===== src/rtl/multicycle_pkg.sv =====
// Shared definitions for the multicycle core: FSM states, opcode classes and
// the datapath mux/ALU encodings used by both control and datapath.
package multicycle_pkg;

  typedef enum logic [3:0] {
    S_FETCH, S_DECODE, S_EXECR, S_EXECI, S_ALUWB, S_MEMADR,
    S_MEMREAD, S_MEMWB, S_MEMWRITE, S_CMP, S_BRANCH, S_FAULT
  } state_e;

  typedef enum logic [2:0] {
    CLS_ALUR, CLS_ALUI, CLS_MEM, CLS_CMP, CLS_BRANCH, CLS_UNDEF
  } op_class_e;

  localparam logic [3:0] OP_ALUR_LAST = 4'b0110;
  localparam logic [3:0] OP_ALUI_LAST = 4'b1000;
  localparam logic [3:0] OP_LOAD      = 4'b1001;
  localparam logic [3:0] OP_STORE     = 4'b1010;
  localparam logic [3:0] OP_CMPI      = 4'b1011;
  localparam logic [3:0] OP_BR        = 4'b1100;
  localparam logic [3:0] OP_BRZ       = 4'b1101;

  localparam logic [1:0] ALU_ADD  = 2'b00;
  localparam logic [1:0] ALU_SUB  = 2'b01;
  localparam logic [1:0] ALU_FUNC = 2'b10;

  localparam logic [1:0] SRCA_PC    = 2'b00;
  localparam logic [1:0] SRCA_RS1   = 2'b01;
  localparam logic [1:0] SRCA_OLDPC = 2'b10;

  localparam logic [1:0] SRCB_RS2 = 2'b00;
  localparam logic [1:0] SRCB_IMM = 2'b01;
  localparam logic [1:0] SRCB_ONE = 2'b10;

  localparam logic [1:0] IMM_ALU  = 2'b00;
  localparam logic [1:0] IMM_MEM  = 2'b01;
  localparam logic [1:0] IMM_NONE = 2'b10;

  localparam logic [1:0] RES_ALUOUT  = 2'b00;
  localparam logic [1:0] RES_MEMDATA = 2'b01;
  localparam logic [1:0] RES_ALU     = 2'b10;

  function automatic op_class_e op_class(input logic [3:0] op);
    if (op <= OP_ALUR_LAST)                 return CLS_ALUR;
    else if (op <= OP_ALUI_LAST)            return CLS_ALUI;
    else if (op == OP_LOAD || op == OP_STORE) return CLS_MEM;
    else if (op == OP_CMPI)                 return CLS_CMP;
    else if (op == OP_BR || op == OP_BRZ)   return CLS_BRANCH;
    else                                    return CLS_UNDEF;
  endfunction

endpackage


===== src/rtl/branch_cond.sv =====
// Branch resolution: unconditional branches always take, branch-if-zero
// takes only when the Z flag is set.
import multicycle_pkg::*;

module branch_cond (
  input  logic [3:0] op,
  input  logic       zero,
  output logic       taken
);

  always_comb begin
    taken = (op == OP_BR) || ((op == OP_BRZ) && zero);
  end

endmodule


===== src/rtl/multicycle_control.sv =====
// Multicycle control FSM: sequences fetch/decode/execute/memory/write-back
// over a shared ALU and one memory port, trapping undefined opcodes.
import multicycle_pkg::*;

module multicycle_control #(
  parameter int RESET_FAULT_CLR = 1
) (
  input  logic       clk,
  input  logic       reset,
  input  logic [3:0] op,
  input  logic       zero,
  input  logic       mem_ready,
  output logic       mem_req,
  output logic       mem_write,
  output logic       adr_src,
  output logic       ir_write,
  output logic       pc_write,
  output logic       reg_write,
  output logic       flags_write,
  output logic [1:0] alu_src_a,
  output logic [1:0] alu_src_b,
  output logic [1:0] imm_src,
  output logic [1:0] alu_op,
  output logic [1:0] result_src,
  output logic       fault
);

  localparam logic CLR_ON_RESET = (RESET_FAULT_CLR != 0);

  state_e state_q, state_d;
  logic   fault_q, fault_d;
  logic   br_taken;

  branch_cond u_branch_cond (
    .op    (op),
    .zero  (zero),
    .taken (br_taken)
  );

  always_ff @(posedge clk) begin
    if (reset) begin
      state_q <= S_FETCH;
      fault_q <= CLR_ON_RESET ? 1'b0 : fault_q;
    end else begin
      state_q <= state_d;
      fault_q <= fault_d;
    end
  end

  always_comb begin
    state_d     = state_q;
    mem_req     = 1'b0;
    mem_write   = 1'b0;
    adr_src     = 1'b0;
    ir_write    = 1'b0;
    pc_write    = 1'b0;
    reg_write   = 1'b0;
    flags_write = 1'b0;
    alu_src_a   = SRCA_PC;
    alu_src_b   = SRCB_RS2;
    imm_src     = IMM_NONE;
    alu_op      = ALU_ADD;
    result_src  = RES_ALUOUT;

    case (state_q)
      S_FETCH: begin
        mem_req    = 1'b1;
        alu_src_b  = SRCB_ONE;
        result_src = RES_ALU;
        ir_write   = mem_ready;
        pc_write   = mem_ready;
        if (mem_ready) state_d = S_DECODE;
      end
      S_DECODE: begin
        // Branch target (old PC + imm) is computed here while the class is decoded.
        alu_src_a = SRCA_OLDPC;
        alu_src_b = SRCB_IMM;
        imm_src   = IMM_ALU;
        case (op_class(op))
          CLS_ALUR:   state_d = S_EXECR;
          CLS_ALUI:   state_d = S_EXECI;
          CLS_MEM:    state_d = S_MEMADR;
          CLS_CMP:    state_d = S_CMP;
          CLS_BRANCH: state_d = S_BRANCH;
          default:    state_d = S_FAULT;
        endcase
      end
      S_EXECR: begin
        alu_src_a = SRCA_RS1;
        alu_op    = ALU_FUNC;
        state_d   = S_ALUWB;
      end
      S_EXECI: begin
        alu_src_a = SRCA_RS1;
        alu_src_b = SRCB_IMM;
        imm_src   = IMM_ALU;
        alu_op    = ALU_FUNC;
        state_d   = S_ALUWB;
      end
      S_ALUWB: begin
        reg_write   = 1'b1;
        flags_write = 1'b1;
        state_d     = S_FETCH;
      end
      S_MEMADR: begin
        alu_src_a = SRCA_RS1;
        alu_src_b = SRCB_IMM;
        imm_src   = IMM_MEM;
        state_d   = (op == OP_LOAD) ? S_MEMREAD : S_MEMWRITE;
      end
      S_MEMREAD: begin
        mem_req = 1'b1;
        adr_src = 1'b1;
        if (mem_ready) state_d = S_MEMWB;
      end
      S_MEMWB: begin
        reg_write  = 1'b1;
        result_src = RES_MEMDATA;
        state_d    = S_FETCH;
      end
      S_MEMWRITE: begin
        mem_req   = 1'b1;
        mem_write = 1'b1;
        adr_src   = 1'b1;
        if (mem_ready) state_d = S_FETCH;
      end
      S_CMP: begin
        alu_src_a   = SRCA_RS1;
        alu_src_b   = SRCB_IMM;
        imm_src     = IMM_ALU;
        alu_op      = ALU_SUB;
        flags_write = 1'b1;
        state_d     = S_FETCH;
      end
      S_BRANCH: begin
        pc_write = br_taken;
        state_d  = S_FETCH;
      end
      S_FAULT: begin
        imm_src = 2'b00;
        state_d = S_FAULT;
      end
      default: state_d = S_FETCH;
    endcase

    fault_d = fault_q | (state_d == S_FAULT);

    // Reset wins in every state: the bus request drops and any access is abandoned.
    if (reset) begin
      mem_req     = 1'b0;
      mem_write   = 1'b0;
      adr_src     = 1'b0;
      ir_write    = 1'b0;
      pc_write    = 1'b0;
      reg_write   = 1'b0;
      flags_write = 1'b0;
      alu_src_a   = 2'b00;
      alu_src_b   = 2'b00;
      imm_src     = 2'b00;
      alu_op      = 2'b00;
      result_src  = 2'b00;
    end
  end

  assign fault = fault_q & ~(reset & CLR_ON_RESET);

endmodule

===== config.mk =====
export PLATFORM = asap7
export DESIGN_NAME = multicycle_control
export DESIGN_NICKNAME = d
export VERILOG_FILES = /design/src/rtl/multicycle_pkg.sv /design/src/rtl/branch_cond.sv /design/src/rtl/multicycle_control.sv
export SDC_FILE = /design/constraint.sdc
export NUM_CORES = 1
export LEC_CHECK = 0
export BUFFER_PORTS_ARGS = -buffer_cell BUFx2_ASAP7_75t_R
export CORE_AREA = 1 1 5.9 6.1
export CORNER = TC
export DETAILED_ROUTE_END_ITERATION = 12
export DIE_AREA = 0 0 6.9 7.1
export GPL_ROUTABILITY_DRIVEN = 1
export GPL_TIMING_DRIVEN = 0
export PLACE_DENSITY_LB_ADDON = 0.3
export SETUP_SLACK_MARGIN = 10.0
export SLEW_MARGIN = 0
export SYNTH_ARGS = -nofsm -noshare
export SYNTH_HDL_FRONTEND = slang
export SYNTH_SLANG_ARGS = --single-unit

===== constraint.sdc =====
# times in ps, capacitances in fF
create_clock -name clk -period 490 [get_ports clk]
set_input_delay 49 -clock clk [delete_from_list [all_inputs] [get_ports clk]]
set_output_delay 49 -clock clk [all_outputs]
set_load 5 [all_outputs]

==> results.md, run 1 <==
Drt:
- The number of optimization iterations in the first detailed-route pass is 2.
- In the detailed route, the total length drawn on M4 is 15 um.
- The wire length per cell after detailed routing is 1.24 um.
- The routed wire length is 187 um.
- For this run, design rule violations remaining after detail routing come to 0.
- The number of nets with antenna violations after routing is 0.
- The via density per instance is 5.32.
- The wire length the detailed router placed on M2 is 78 um.
- Wire segments on M3 add up to 86 um in the final route.
- The total via count after detailed routing is 804.
- The detailed router finished its first iteration with 40 violations.

Worst hold path:
- The worst hold path belongs to the class primary input to flip-flop.
- The worst hold path depth is 2.

Timing:
- The maximum achievable frequency is 3290 MHz.
- The minimum period implied by the final worst setup slack is 304 ps.
- The number of endpoints with negative hold slack in the final report is 0.
- The ratio of final minimum period to clock period is 62.0%.
- At the pin with the least slew margin, the transition time is 50.0 ps.
- The count of final setup violators is 0.
- The max-slew violation count is 0.
- The max-slew headroom at the worst pin is 84.4%.
- The sum of negative setup slack is 0 ps.
- The worst-case clock skew is 1.62 ps.
- Setup repair after global routing left no endpoint under its margin.

Clock network:
- The number of clock buffers added by TritonCTS is 3.
- Post-CTS timing repair inserted 0 buffers for setup.
- Clock tree synthesis selected as its root buffer the cell BUFx2_ASAP7_75t_R.
- The number of hold buffers added after CTS was 0.
- CTS built an H-tree with a depth of 1.
- The maximum number of buffers from clock root to sink is 2.
- Once the clock tree was built, the resizer swapped 0 gates to a different size.
- TritonCTS built the clock tree.
- The clock drives 5 sinks.
- After clock tree synthesis, the clock-pin slew on the worst setup and hold paths is 12 ps.
- The clock latency on the worst-skew pair is 36 ps.

Synth:
- Among all flip-flop cells after synthesis, the most frequent one is DFFHQNx1_ASAP7_75t_R.
- Synthesis instantiated 27 different standard cells from the library.
- The net count after synthesis is 95.
- The library cell with the largest summed area after synthesis is DFFHQNx1_ASAP7_75t_R.
- The most common cell in the netlist is INVx1_ASAP7_75t_R.
- The number of register bits inferred by synthesis is 5.
- The share of the synthesized area in the top cell type is 16.2%.
- After synthesis, the share of flip-flops with an asynchronous set or reset is 0%.
- In the synthesized netlist, the cells that appear most often are 10 x INVx1_ASAP7_75t_R, 9 x AND2x2_ASAP7_75t_R, 7 x AO21x1_ASAP7_75t_R.
- For this run, the number of Yosys warnings is 1.
- Synthesis produced a netlist whose cell count is 87.
- Of the synthesized area, sequential elements account for 16.2%.
- The area of the mapped netlist is 9.01 sq um.
- After synthesis, the mean cell area works out to 0.104 sq um.
- By area the synthesized netlist is led by DFFHQNx1_ASAP7_75t_R 16%, AND2x2_ASAP7_75t_R 8.7%, AO21x1_ASAP7_75t_R 6.8%.

Critical path:
- The worst setup path is launched from a flip-flop.
- On the critical path the largest part of the delay comes from buffers and inverters.
- The arrival time at the worst endpoint is 255 ps.
- The stage delay of the slowest cell on the critical path is 53 ps.
- The worst path buffer plus inverter count is 3.
- In this run the number of cells on the critical path is 6.
- Counting stages on the worst path, the most repeated cell is BUFx2_ASAP7_75t_R.
- The type of the setup path with the least slack is flip-flop to primary output.
- The cell depth of the worst flop-to-flop path is 6.
- For the worst setup path, the data required time is 441 ps.
- Of all nets on the critical path, the largest fanout is 10.
- The capturing element type of the critical path is a primary output.
- The library cell contributing the largest single delay on the critical path is DFFHQNx1_ASAP7_75t_R.
- The critical path goes through BUFx2 -> AND2x2 -> AND4x1 -> BUFx2 -> AND2x2 -> BUFx2.

Power:
- The combinational share of power is 49.0%.
- Power spread over the standard cell area amounts to 4330 nW/um^2.
- Of the total power, registers draw 26.0%.
- The cell internal power dissipation is 32.6 uW.
- The static leakage power is 12.0 nW.
- The clock share of power is 25.0%.
- IR analysis of the VDD net gives a maximum drop of 1.06 mV.
- The analysis attributes to net switching a power of 19.8 uW.
- The completed layout was analyzed and its total power is 52.3 uW.
- Net switching is 37.7% of the power.

Layout:
- The number of fill cells in the layout is 153.
- For this run, the post-layout net count is 124.
- The relative area change from synthesis to final layout is 34.3%.
- Cells with a size suffix above 1 make up 52.2% of the layout.
- The count of antenna diodes in the layout is 0.
- The sequential cell area is 1.46 sq um.
- Summing all multi-input logic gate instances after layout gives 6.24 sq um.
- The final core utilization is 51.2%.

Die:
- Once the floorplan was initialized, standard cells occupied 38.1% of the core.
- 26 I/O pins were placed.
- From left edge to right edge, the die measures 6.90 um.
- The overall die area is 49.0 sq um.
- The number of placement rows is 18.
- The core region is 23.6 sq um.
- From bottom edge to top edge, the die measures 7.10 um.

Global routing:
- The via count of the first global-routing pass is 810.
- The wire length of the first global-routing pass is 315 um.
- The global router's overall resource usage is 4.72%.
- The total grt overflow is 0.
- The largest net degree at the start of global routing is 11.

Outcome:
- The flow ran to the end, and the final reports show no timing, DRC or antenna violations.

Place:
- The detailed-placement wirelength estimate is 161 um.
- Buffers placed on the I/O ports in this run total 24.
- The placer congestion estimate is 0.491.

Run:
- The tool flagged a number of max-cap violations equal to 0.
==> flip-flops by register name, summed over array words and instances, names as in the netlist <==
| register | cells |
|---|---|
| state_q | 4 |
| fault_q | 1 |
==> power groups by stage <==
stage | Clock [mW] | Combinational (mW) | Sequential, mW
after global placement | 0 | 0.0257 | 0.0139
after global routing | 0.0134 | 0.0267 | 0.0136
after floorplan | 0 | 0.0202 | 0.0139
final | 0.0131 | 0.0256 | 0.0136
after detailed placement | 0 | 0.0258 | 0.0139
after CTS | 0.0130 | 0.0259 | 0.0136
==> path summary, 6_finish.rpt <==
| path | from | endpoint | slack (ps) |
|---|---|---|---|
| max | state_q[2] | ir_write | 186 |
| min | reset | state_q[0] | 29 |
| max reg2reg | state_q[0] | fault_q | 256 |
| min reg2reg | fault_q | fault_q | 74 |
==> routing by layer <==
metal / track usage (%) / part of all wire [%]
M5: 1.32 / 3.2
M6: 0 / 0
M7: 0 / 0
M4: 1.25 / 8.0
M3: 9.45 / 46
M2: 10.9 / 42
==> final cells by class <==
class | count | share of cell area (%)
Clock buffer | 4 | 2.41
Buffer | 7 | 6.14
Tap cell | 36 | 8.67
Inverter | 12 | 4.70
Multi-Input combinational cell | 63 | 51.6
Sequential cell | 5 | 12.0
Timing Repair Buffer | 24 | 14.5
==> logic make-up after synthesis <==
family,share of synthesized area [%]
and+or+nand+nor,42.4
AOI/OAI and AO/OA,21.8
buffers and inverters,14.6
DFF,16.2
xor gates and xnor gates,3.56
adders and majority gates,1.46
==> per-stage QoR <==
| stage | instances | hold slack [ps] | area [sq um] | setup WS [ps] |
|---|---|---|---|---|
| 6_report | 151 | 29.2 | 12.1 | 186 |
| 5_1_grt | 151 | 29.7 | 12.1 | 180 |
| 4_1_cts | 151 | 29.8 | 12.1 | 187 |
| 3_5_place_dp | 147 | 68.4 | 11.8 | 225 |
| 3_3_place_gp | 147 | 68.4 | 11.8 | 225 |
| 2_1_floorplan | 87 | 64.3 | 9.01 | 231 |
==> placed cells by master, fill, tap and decap left out, types with 2 or more instances in the layout <==
master | synthesis | routed
OA21x2_ASAP7_75t_R | 4 | 4
NOR2x1_ASAP7_75t_R | 6 | 6
AO21x1_ASAP7_75t_R | 7 | 7
DFFHQNx1_ASAP7_75t_R | 5 | 5
AND4x1_ASAP7_75t_R | 4 | 4
OR5x1_ASAP7_75t_R | 2 | 2
BUFx6f_ASAP7_75t_R | 3 | 3
OA211x2_ASAP7_75t_R | 3 | 3
OAI21x1_ASAP7_75t_R | 3 | 3
INVx1_ASAP7_75t_R | 10 | 10
OR3x1_ASAP7_75t_R | 5 | 5
NAND2x1_ASAP7_75t_R | 4 | 4
AND2x2_ASAP7_75t_R | 9 | 9
AND3x1_ASAP7_75t_R | 5 | 5
BUFx2_ASAP7_75t_R | 3 | 31
OR4x1_ASAP7_75t_R | 3 | 3
Power figures use the tool's default switching activity.
==> inputs of run 2 (changes only) <==
ABC_AREA = 1   (was unset)
CORE_AREA = 1 1 6.9 5.4   (was 1 1 5.9 6.1)
DIE_AREA = 0 0 7.9 6.4   (was 0 0 6.9 7.1)
clock period = 250 ps   (was 490 ps; I/O delays follow)
==> results.md, run 2 <==
Outcome:
- The flow ran to the end, but the final reports show violations.
- The final reports fail on setup timing.

Place:
- The pre-CTS setup slack is -3.91 ps.
- Including well taps, the total number of placed cells is 146.
- The detailed-placement wirelength estimate is 162 um.
- The placer congestion estimate is 0.458.
- The count of input and output buffers is 25.

Critical path:
- Among cell families on the critical path, the largest total delay comes from simple AND/OR/NAND/NOR gates.
- The worst reg2reg path endpoint is fault_q.
- The startpoint of the most critical setup path is state_q[3].
- The signal on the critical path passes through NAND2x2 -> BUFx3 -> NOR2x1 -> AND2x2 -> OR3x2 -> BUFx3.
- By instance count, the cell type seen most on the critical path is BUFx3_ASAP7_75t_R.
- The count of cell instances traversed by the critical path is 6.
- The kind of start point of the critical path is a flip-flop.
- Data on the critical path is required at its endpoint by 225 ps.
- Measured in cells, the most critical reg-to-reg path has a length of 11.
- Along the worst path, the maximum fanout reaches 5.
- The type of the setup path with the least slack is flip-flop to primary output.
- In this run the critical register-to-register path is launched from state_q[1].
- The arrival time at the worst endpoint is 252 ps.
- The largest single stage delay on the critical path is 79 ps.
- In this run the register-to-register setup slack is 6 ps.
- Together, buffers and inverters on the worst path number 2.
- Following the worst setup path forward leads to its endpoint at alu_src_a[0].
- The worst setup path is captured at a primary output.
- The library cell contributing the largest single delay on the critical path is DFFHQNx2_ASAP7_75t_R.

Timing:
- For the final database, setup skew stands at 1.43 ps.
- For the pin with the worst max-slew slack, the measured transition is 52.4 ps.
- Setup repair after global routing could not meet its margin everywhere.
- The maximum achievable frequency is 3610 MHz.
- The number of endpoints with negative hold slack in the final report is 0.
- In the post-route analysis, the smallest setup slack over all paths is -26.9 ps.
- Of the available clock period, the critical path in the final layout requires 111%.
- The final worst hold slack is 11.7 ps.
- The max-slew headroom at the worst pin is 83.6%.
- The max-slew violation count is 0.
- Setup violations remaining at the end of the flow were counted as 10.
- The worst path in the final design needs a cycle of 277 ps, including I/O delays and setup.

Power:
- The static leakage power is 20.2 nW.
- The post-layout total power is 133 uW.
- The worst-case vdd ir drop is 3.26 mV.
- Dividing total power by cell area gives a power density of 8110 nW/um^2.

Layout:
- The non-filler instance count after layout is 174.
- In the final layout, the registers with the most flip-flops are state_q x4, fault_q x1.
- In the layout the commonest cells are 22 x BUFx3_ASAP7_75t_R, 16 x BUFx2_ASAP7_75t_R, 15 x BUFx6f_ASAP7_75t_R.
- After the last flow step, the layout net total stands at 151.
- From synthesis to final layout, the design area changed by 76.8%.
- The final core utilization is 64.9%.
- The register with the most flip-flops in the layout has 4 of them.
- 0 antenna diodes ended up in the layout.
- The library cell used most frequently in the layout, excluding fill and tap cells, is BUFx3_ASAP7_75t_R.
- The fraction of layout cells with a size suffix above 1 is 66.2%.
- The number of fill cells in the layout is 137.
- The register name with the most flops is state_q.

Drt:
- The wire length per cell after detailed routing is 1.30 um.
- The number of nets with antenna violations after routing is 0.
- The detailed router finished its first iteration with 11 violations.
- The via density per instance is 4.98.
- Across all layers, the routed design uses 866 vias.
- The residual DRC count is 0.
- The detailed router put a total of 83 um of wire on M2.
- Before antenna repair, the detailed router went through 2 iterations.
- The final layout contains routed wiring with a total length of 227 um.
- The routed length on M4 is 24 um.
- Detailed routing placed a total of 110 um of wire on M3.

Global routing:
- The largest net degree at the start of global routing is 11.
- The first global-routing pass estimated 358 um of wire.
- The via count of the first global-routing pass was 883.
- For this run, the total global-route usage over all layers was measured as 5.56%.
- Global routing finished with a remaining overflow of 0.

Clock network:
- After clock tree synthesis, the clock-pin slew on the worst setup and hold paths is 13 ps.
- The longest clock path from root to sink contains 2 buffers.
- For the worst-skew pair, the clock arrives at the later sink with an insertion delay of 36 ps.
- TritonCTS built the clock tree.
- The H-tree depth is 1.
- The number of buffers inserted during clock tree synthesis is 3.
- The TritonCTS sink count is 5.
- The number of hold buffers added after CTS was 0.
- The clock tree root driver cell is BUFx2_ASAP7_75t_R.

Synth:
- The commonest cells after synthesis are 14 x INVx1_ASAP7_75t_R, 13 x NOR2x1_ASAP7_75t_R, 8 x NAND2x1_ASAP7_75t_R.
- In this run the biggest area consumer among cell types represents 15.8% of the synthesized area.
- The number of different library cells used by synthesis comes to 26.
- The area of the mapped netlist is 9.24 sq um.
- INVx1_ASAP7_75t_R is the most common cell in the netlist.
- Counting flops and latches in the post-synthesis netlist gives 5.
- Each instance of the synthesized netlist takes up on average 0.104 sq um.
- Summed over all instances, the cell type with the most area after synthesis is DFFHQNx1_ASAP7_75t_R.
- Yosys attributes the largest share of cell area to DFFHQNx1_ASAP7_75t_R 16%, NOR2x1_ASAP7_75t_R 12%, NAND2x1_ASAP7_75t_R 7.6%.
- The most instantiated flip-flop cell in the synthesis netlist is DFFHQNx1_ASAP7_75t_R.
- After synthesis, flip-flops and latches occupy 15.8% of the total area.
- Synthesis produced a netlist with a net count of 97.
- For this run, the number of Yosys warnings is 1.
- In the synthesized netlist, the number of instances is 89.
- In the synthesized netlist the async set-or-reset flop fraction comes to 0%.

Run:
- The reported max-cap violation count is 0.

Die:
- The floorplan step defined a die boundary enclosing 50.6 sq um.
- For this configuration, the core starts out at a cell density of 36.7%.
- The top-level port count is 26.
- The number of placement rows is 16.
- The placeable core region is 25.2 sq um.
- The die width is 7.90 um.
- The die outline height is 6.40 um.

Worst hold path:
- The launch instance of the worst min-delay path is reset.
- The type of the worst min-delay path is primary input to flip-flop.
-- run 2: changes by cell type in the layout (fill, tap and decap cells not counted), sizes merged, moves of 4 or more --
cell | before | now
INV | 12 | 18
AND4 | 4 | 0
NAND2 | 5 | 12
OR3 | 6 | 1
AOI21 | 1 | 5
NOR2 | 6 | 14
BUF | 35 | 56
-- run 2: what timing repair did --
action	4_1_cts	5_1_grt
endpoints found under the setup margin	15	15
setup buffers	17	7
pin swaps	8	7
resized for setup	36	16
-- run 2: how the worst min path moves through the flow --
stage	end	slack (ps)	depth (start not counted)
after detailed placement	state_q[2]	50	2
final	state_q[2]	12	2
after CTS	state_q[2]	11	2
after floorplan	state_q[2]	20	1
after global placement	state_q[2]	50	2
after global routing	state_q[2]	11	2
-- run 2: cells by family after synthesis --
kind of cell / count (synthesis) / synth area share [%]
simple gates: 43 / 47.6
flops: 5 / 15.8
compound gates: 20 / 23.8
buf+inv: 21 / 12.8
-- run 2: final cells by class --
cell class	count	area, sq um	area share, %
inverters	18	0.904	5.53
repair buffers	49	5.03	30.8
flip-flops and latches	5	1.49	9.10
plain buffers	3	0.306	1.87
clock buffers	4	0.292	1.78
multi-input cells	63	7.39	45.2
well taps	32	0.933	5.71
-- run 2: report_power, final --
part	switching (mW)	total [mW]	internal, mW	leakage [nW]
logic	0.0385	0.0782	0.0396	18.7
clock network	0.0101	0.0261	0.0160	0.273
registers	0.00220	0.0284	0.0262	1.21
-- run 2: through the flow --
stage	area, sq um	setup TNS (ps)
after floorplan	9.35	0
after global placement	12.1	-6.62
after detailed placement	12.1	-10.8
after CTS	14.9	-123
after global routing	16.3	-222
final	16.3	-132
-- run 2: layer usage --
layer,share of wire [%],GRT usage [%],vias to the layer above
M5,4.0,2.48,0
M2,37,11.7,430
M6,0,0,0
M4,11,2.22,13
M3,48,10.8,41
M1,-,-,382
M7,0,0,-
==> inputs of run 3 (changes only) <==
MAX_ROUTING_LAYER = M5   (was unset)
==> results.md, run 3 (synthesis gave the netlist of run 2 again) <==
Outcome:
- The checks that failed: setup timing.
- The flow ran to the end, but the final reports show violations.

Power:
- The static leakage power is 20.2 nW.
- Combinational cells account for 59.0% of the total power.
- The internal power of the cells totals 81.8 uW.
- The net switching power figure is 50.9 uW.
- The clock network burns 19.7% of the power.
- The worst-case vdd ir drop is 3.26 mV.
- The switching share of power is 38.3%.
- Sequential cells account for 21.4% of the total power.
- The cell area power density is 8120 nW/um^2.

Global routing:
- The M2 routing resource usage after global routing is 12.4%.
- The via count of the first global-routing pass is 879.
- In the global route stage, M4 resource usage came out at 1.45%.
- The global routing usage on M3 is 11.2%.
- The largest net degree at the start of global routing is 11.
- The global routing stage identified its most utilized layer as M2.
- The total grt overflow is 0.
- The first global-routing pass estimated 361 um of wire.
- Across every metal layer, demand over resource in global routing totals 7.26%.

Clock network:
- No sink is reached through more buffers than the 2 on the longest clock path.
- The clock reaches the later pin of the worst-skew pair after 36 ps.
- The number of buffers inserted during clock tree synthesis is 3.
- The register clock-pin slew on the reported worst setup and hold paths is 13 ps.
- The TritonCTS sink count is 5.
- The clock tree root driver cell is BUFx2_ASAP7_75t_R.
- The H-tree depth is 1.
- The TritonCTS clock tree is built.

Critical path:
- The required time of the worst setup path is 225 ps.
- The type of the setup path with the least slack is flip-flop to primary output.
- Along the worst path, the maximum fanout reaches 5.
- STA classifies the critical path endpoint as a primary output.
- For the worst setup path, the data arrival time is 252 ps.
- STA classifies the critical path startpoint as a flip-flop.

Die:
- The die width is 7.90 um.
- The die outline height is 6.40 um.
- The die covers 50.6 sq um.
- In this run the count of I/O pins placed on the die edge is 26.
- The placeable core region is 25.2 sq um.
- The effective utilization at floorplan is 36.7%.
- The floorplan has 16 rows.

Drt:
- The pre-antenna-repair detailed-routing pass consisted of 2 iterations.
- The residual DRC count is 0.
- The wire length per cell after detailed routing is 1.30 um.
- After the first detailed-routing iteration, the DRC count stood at 8.
- Dividing the detail-routed via count by the number of cells gives 5.00.
- Summed over all layers, the routed wires come to 227 um.
- The routed layout has 870 vias.
- The number of nets with antenna violations after routing is 0.

Timing:
- Setup violations remaining at the end of the flow were counted as 10.
- The maximum achievable frequency is 3610 MHz.
- The final worst-path setup slack is -27.0 ps.
- The number of endpoints with negative hold slack in the final report is 0.
- Summed over all failing endpoints, the final setup total negative slack is -134 ps.
- The worst path uses 111% of the clock period.
- Across the routed clock network, the largest skew measured is 1.43 ps.
- The max-slew headroom at the worst pin is 83.4%.
- The final worst hold slack is 11.7 ps.
- At the pin with the least slew margin, the transition time is 53.0 ps.
- The max-slew violation count is 0.
- Setup repair after global routing could not meet its margin everywhere.
- The minimum period implied by the final worst setup slack is 277 ps.

Layout:
- In the final layout, the multi-input gates occupy 7.39 sq um.
- 0 antenna diodes ended up in the layout.
- The relative area change from synthesis to final layout is 76.8%.
- The commonest non-fill, non-tap cell in the layout is BUFx3_ASAP7_75t_R.
- The number of fill cells in the layout is 137.
- In the final layout, the registers with the most flip-flops are state_q x4, fault_q x1.
- After the last flow step, the layout net total stands at 151.
- The fraction of layout cells with a size suffix above 1 is 66.2%.
- The sequential cell area is 1.49 sq um.
- The register name with the most flops is state_q.
- Leaving out fill and tap cells, the most frequent cells in the layout are 22 x BUFx3_ASAP7_75t_R, 16 x BUFx2_ASAP7_75t_R, 15 x BUFx6f_ASAP7_75t_R.
- The register with the most flip-flops in the layout has 4 of them.

Place:
- The HPWL after detailed placement is 162 um.
- During placement, the flow inserted port buffers numbering 25.
- The congestion estimate from routability-driven global placement came to 0.493.
- Prior to clock tree synthesis, the placed netlist has a worst setup slack of -3.97 ps.

Run:
- Max-cap violations in this run came to 0.

Worst hold path:
- The path class of the tightest hold or removal check is primary input to flip-flop.
-- run 3: cell counts in the layout (fill, tap and decap cells not counted) --
No cell type changed its count.
-- run 3: final timing paths --
kind         cells after the start        from      endpoint  slack (ps)
max                              6  state_q[3]  alu_src_a[0]         -27
min                              2       reset    state_q[2]          12
max reg2reg                     11  state_q[1]       fault_q           6
min reg2reg                      3     fault_q       fault_q          68
-- run 3: layout make-up --
type                            count  share of cell area, %
Inverter                           18                   5.53
Tap cell                           32                   5.71
Multi-Input combinational cell     63                   45.2
Timing Repair Buffer               49                   30.8
Clock buffer                        4                   1.78
Sequential cell                     5                   9.10
Buffer                              3                   1.87
-- run 3: power groups by stage --
stage / logic (mW) / clock network [mW] / registers [mW]
floorplan: 0.0397 / 0 / 0.0287
global placement: 0.0508 / 0 / 0.0289
detailed placement: 0.0511 / 0 / 0.0289
CTS: 0.0675 / 0.0260 / 0.0284
global route: 0.0811 / 0.0276 / 0.0284
finish: 0.0782 / 0.0261 / 0.0284
-- run 3: worst max-delay path, cell delays in order (launching register included) --
cell and delay (ps):
DFFHQNx2_ASAP7_75t_R 79, NAND2x2_ASAP7_75t_R 21, BUFx3_ASAP7_75t_R 26, NOR2x1_ASAP7_75t_R 11, AND2x2_ASAP7_75t_R 21, OR3x2_ASAP7_75t_R 34, BUFx3_ASAP7_75t_R 24
-- run 3: repair_timing --
item                                   CTS  global route
gates cloned                             0             0
pin swaps                                8             7
hold buffers                             0             0
setup buffers                           17             7
gates resized for setup                 36            16
setup endpoints to repair               15            15
endpoints found under the hold margin    0             0
-- run 3: per-layer routing --
metal / share of wire [%] / wire (um)
M7: 0 / 0
M6: 0 / 0
M5: 3.1 / 7
M4: 7.9 / 18
M3: 49 / 112
M2: 39 / 89
-- run 3: per-stage QoR --
stage | cell area (sq um) | utilization (%) | total power, mW | instances
2_1_floorplan | 9.35 | - | 0.0684 | 89
3_3_place_gp | 12.1 | 48.0 | 0.0797 | 146
3_5_place_dp | 12.1 | 48.0 | 0.0800 | 146
4_1_cts | 14.9 | 59.2 | 0.122 | 167
5_1_grt | 16.3 | 64.9 | 0.137 | 174
6_report | 16.3 | 64.9 | 0.133 | 174
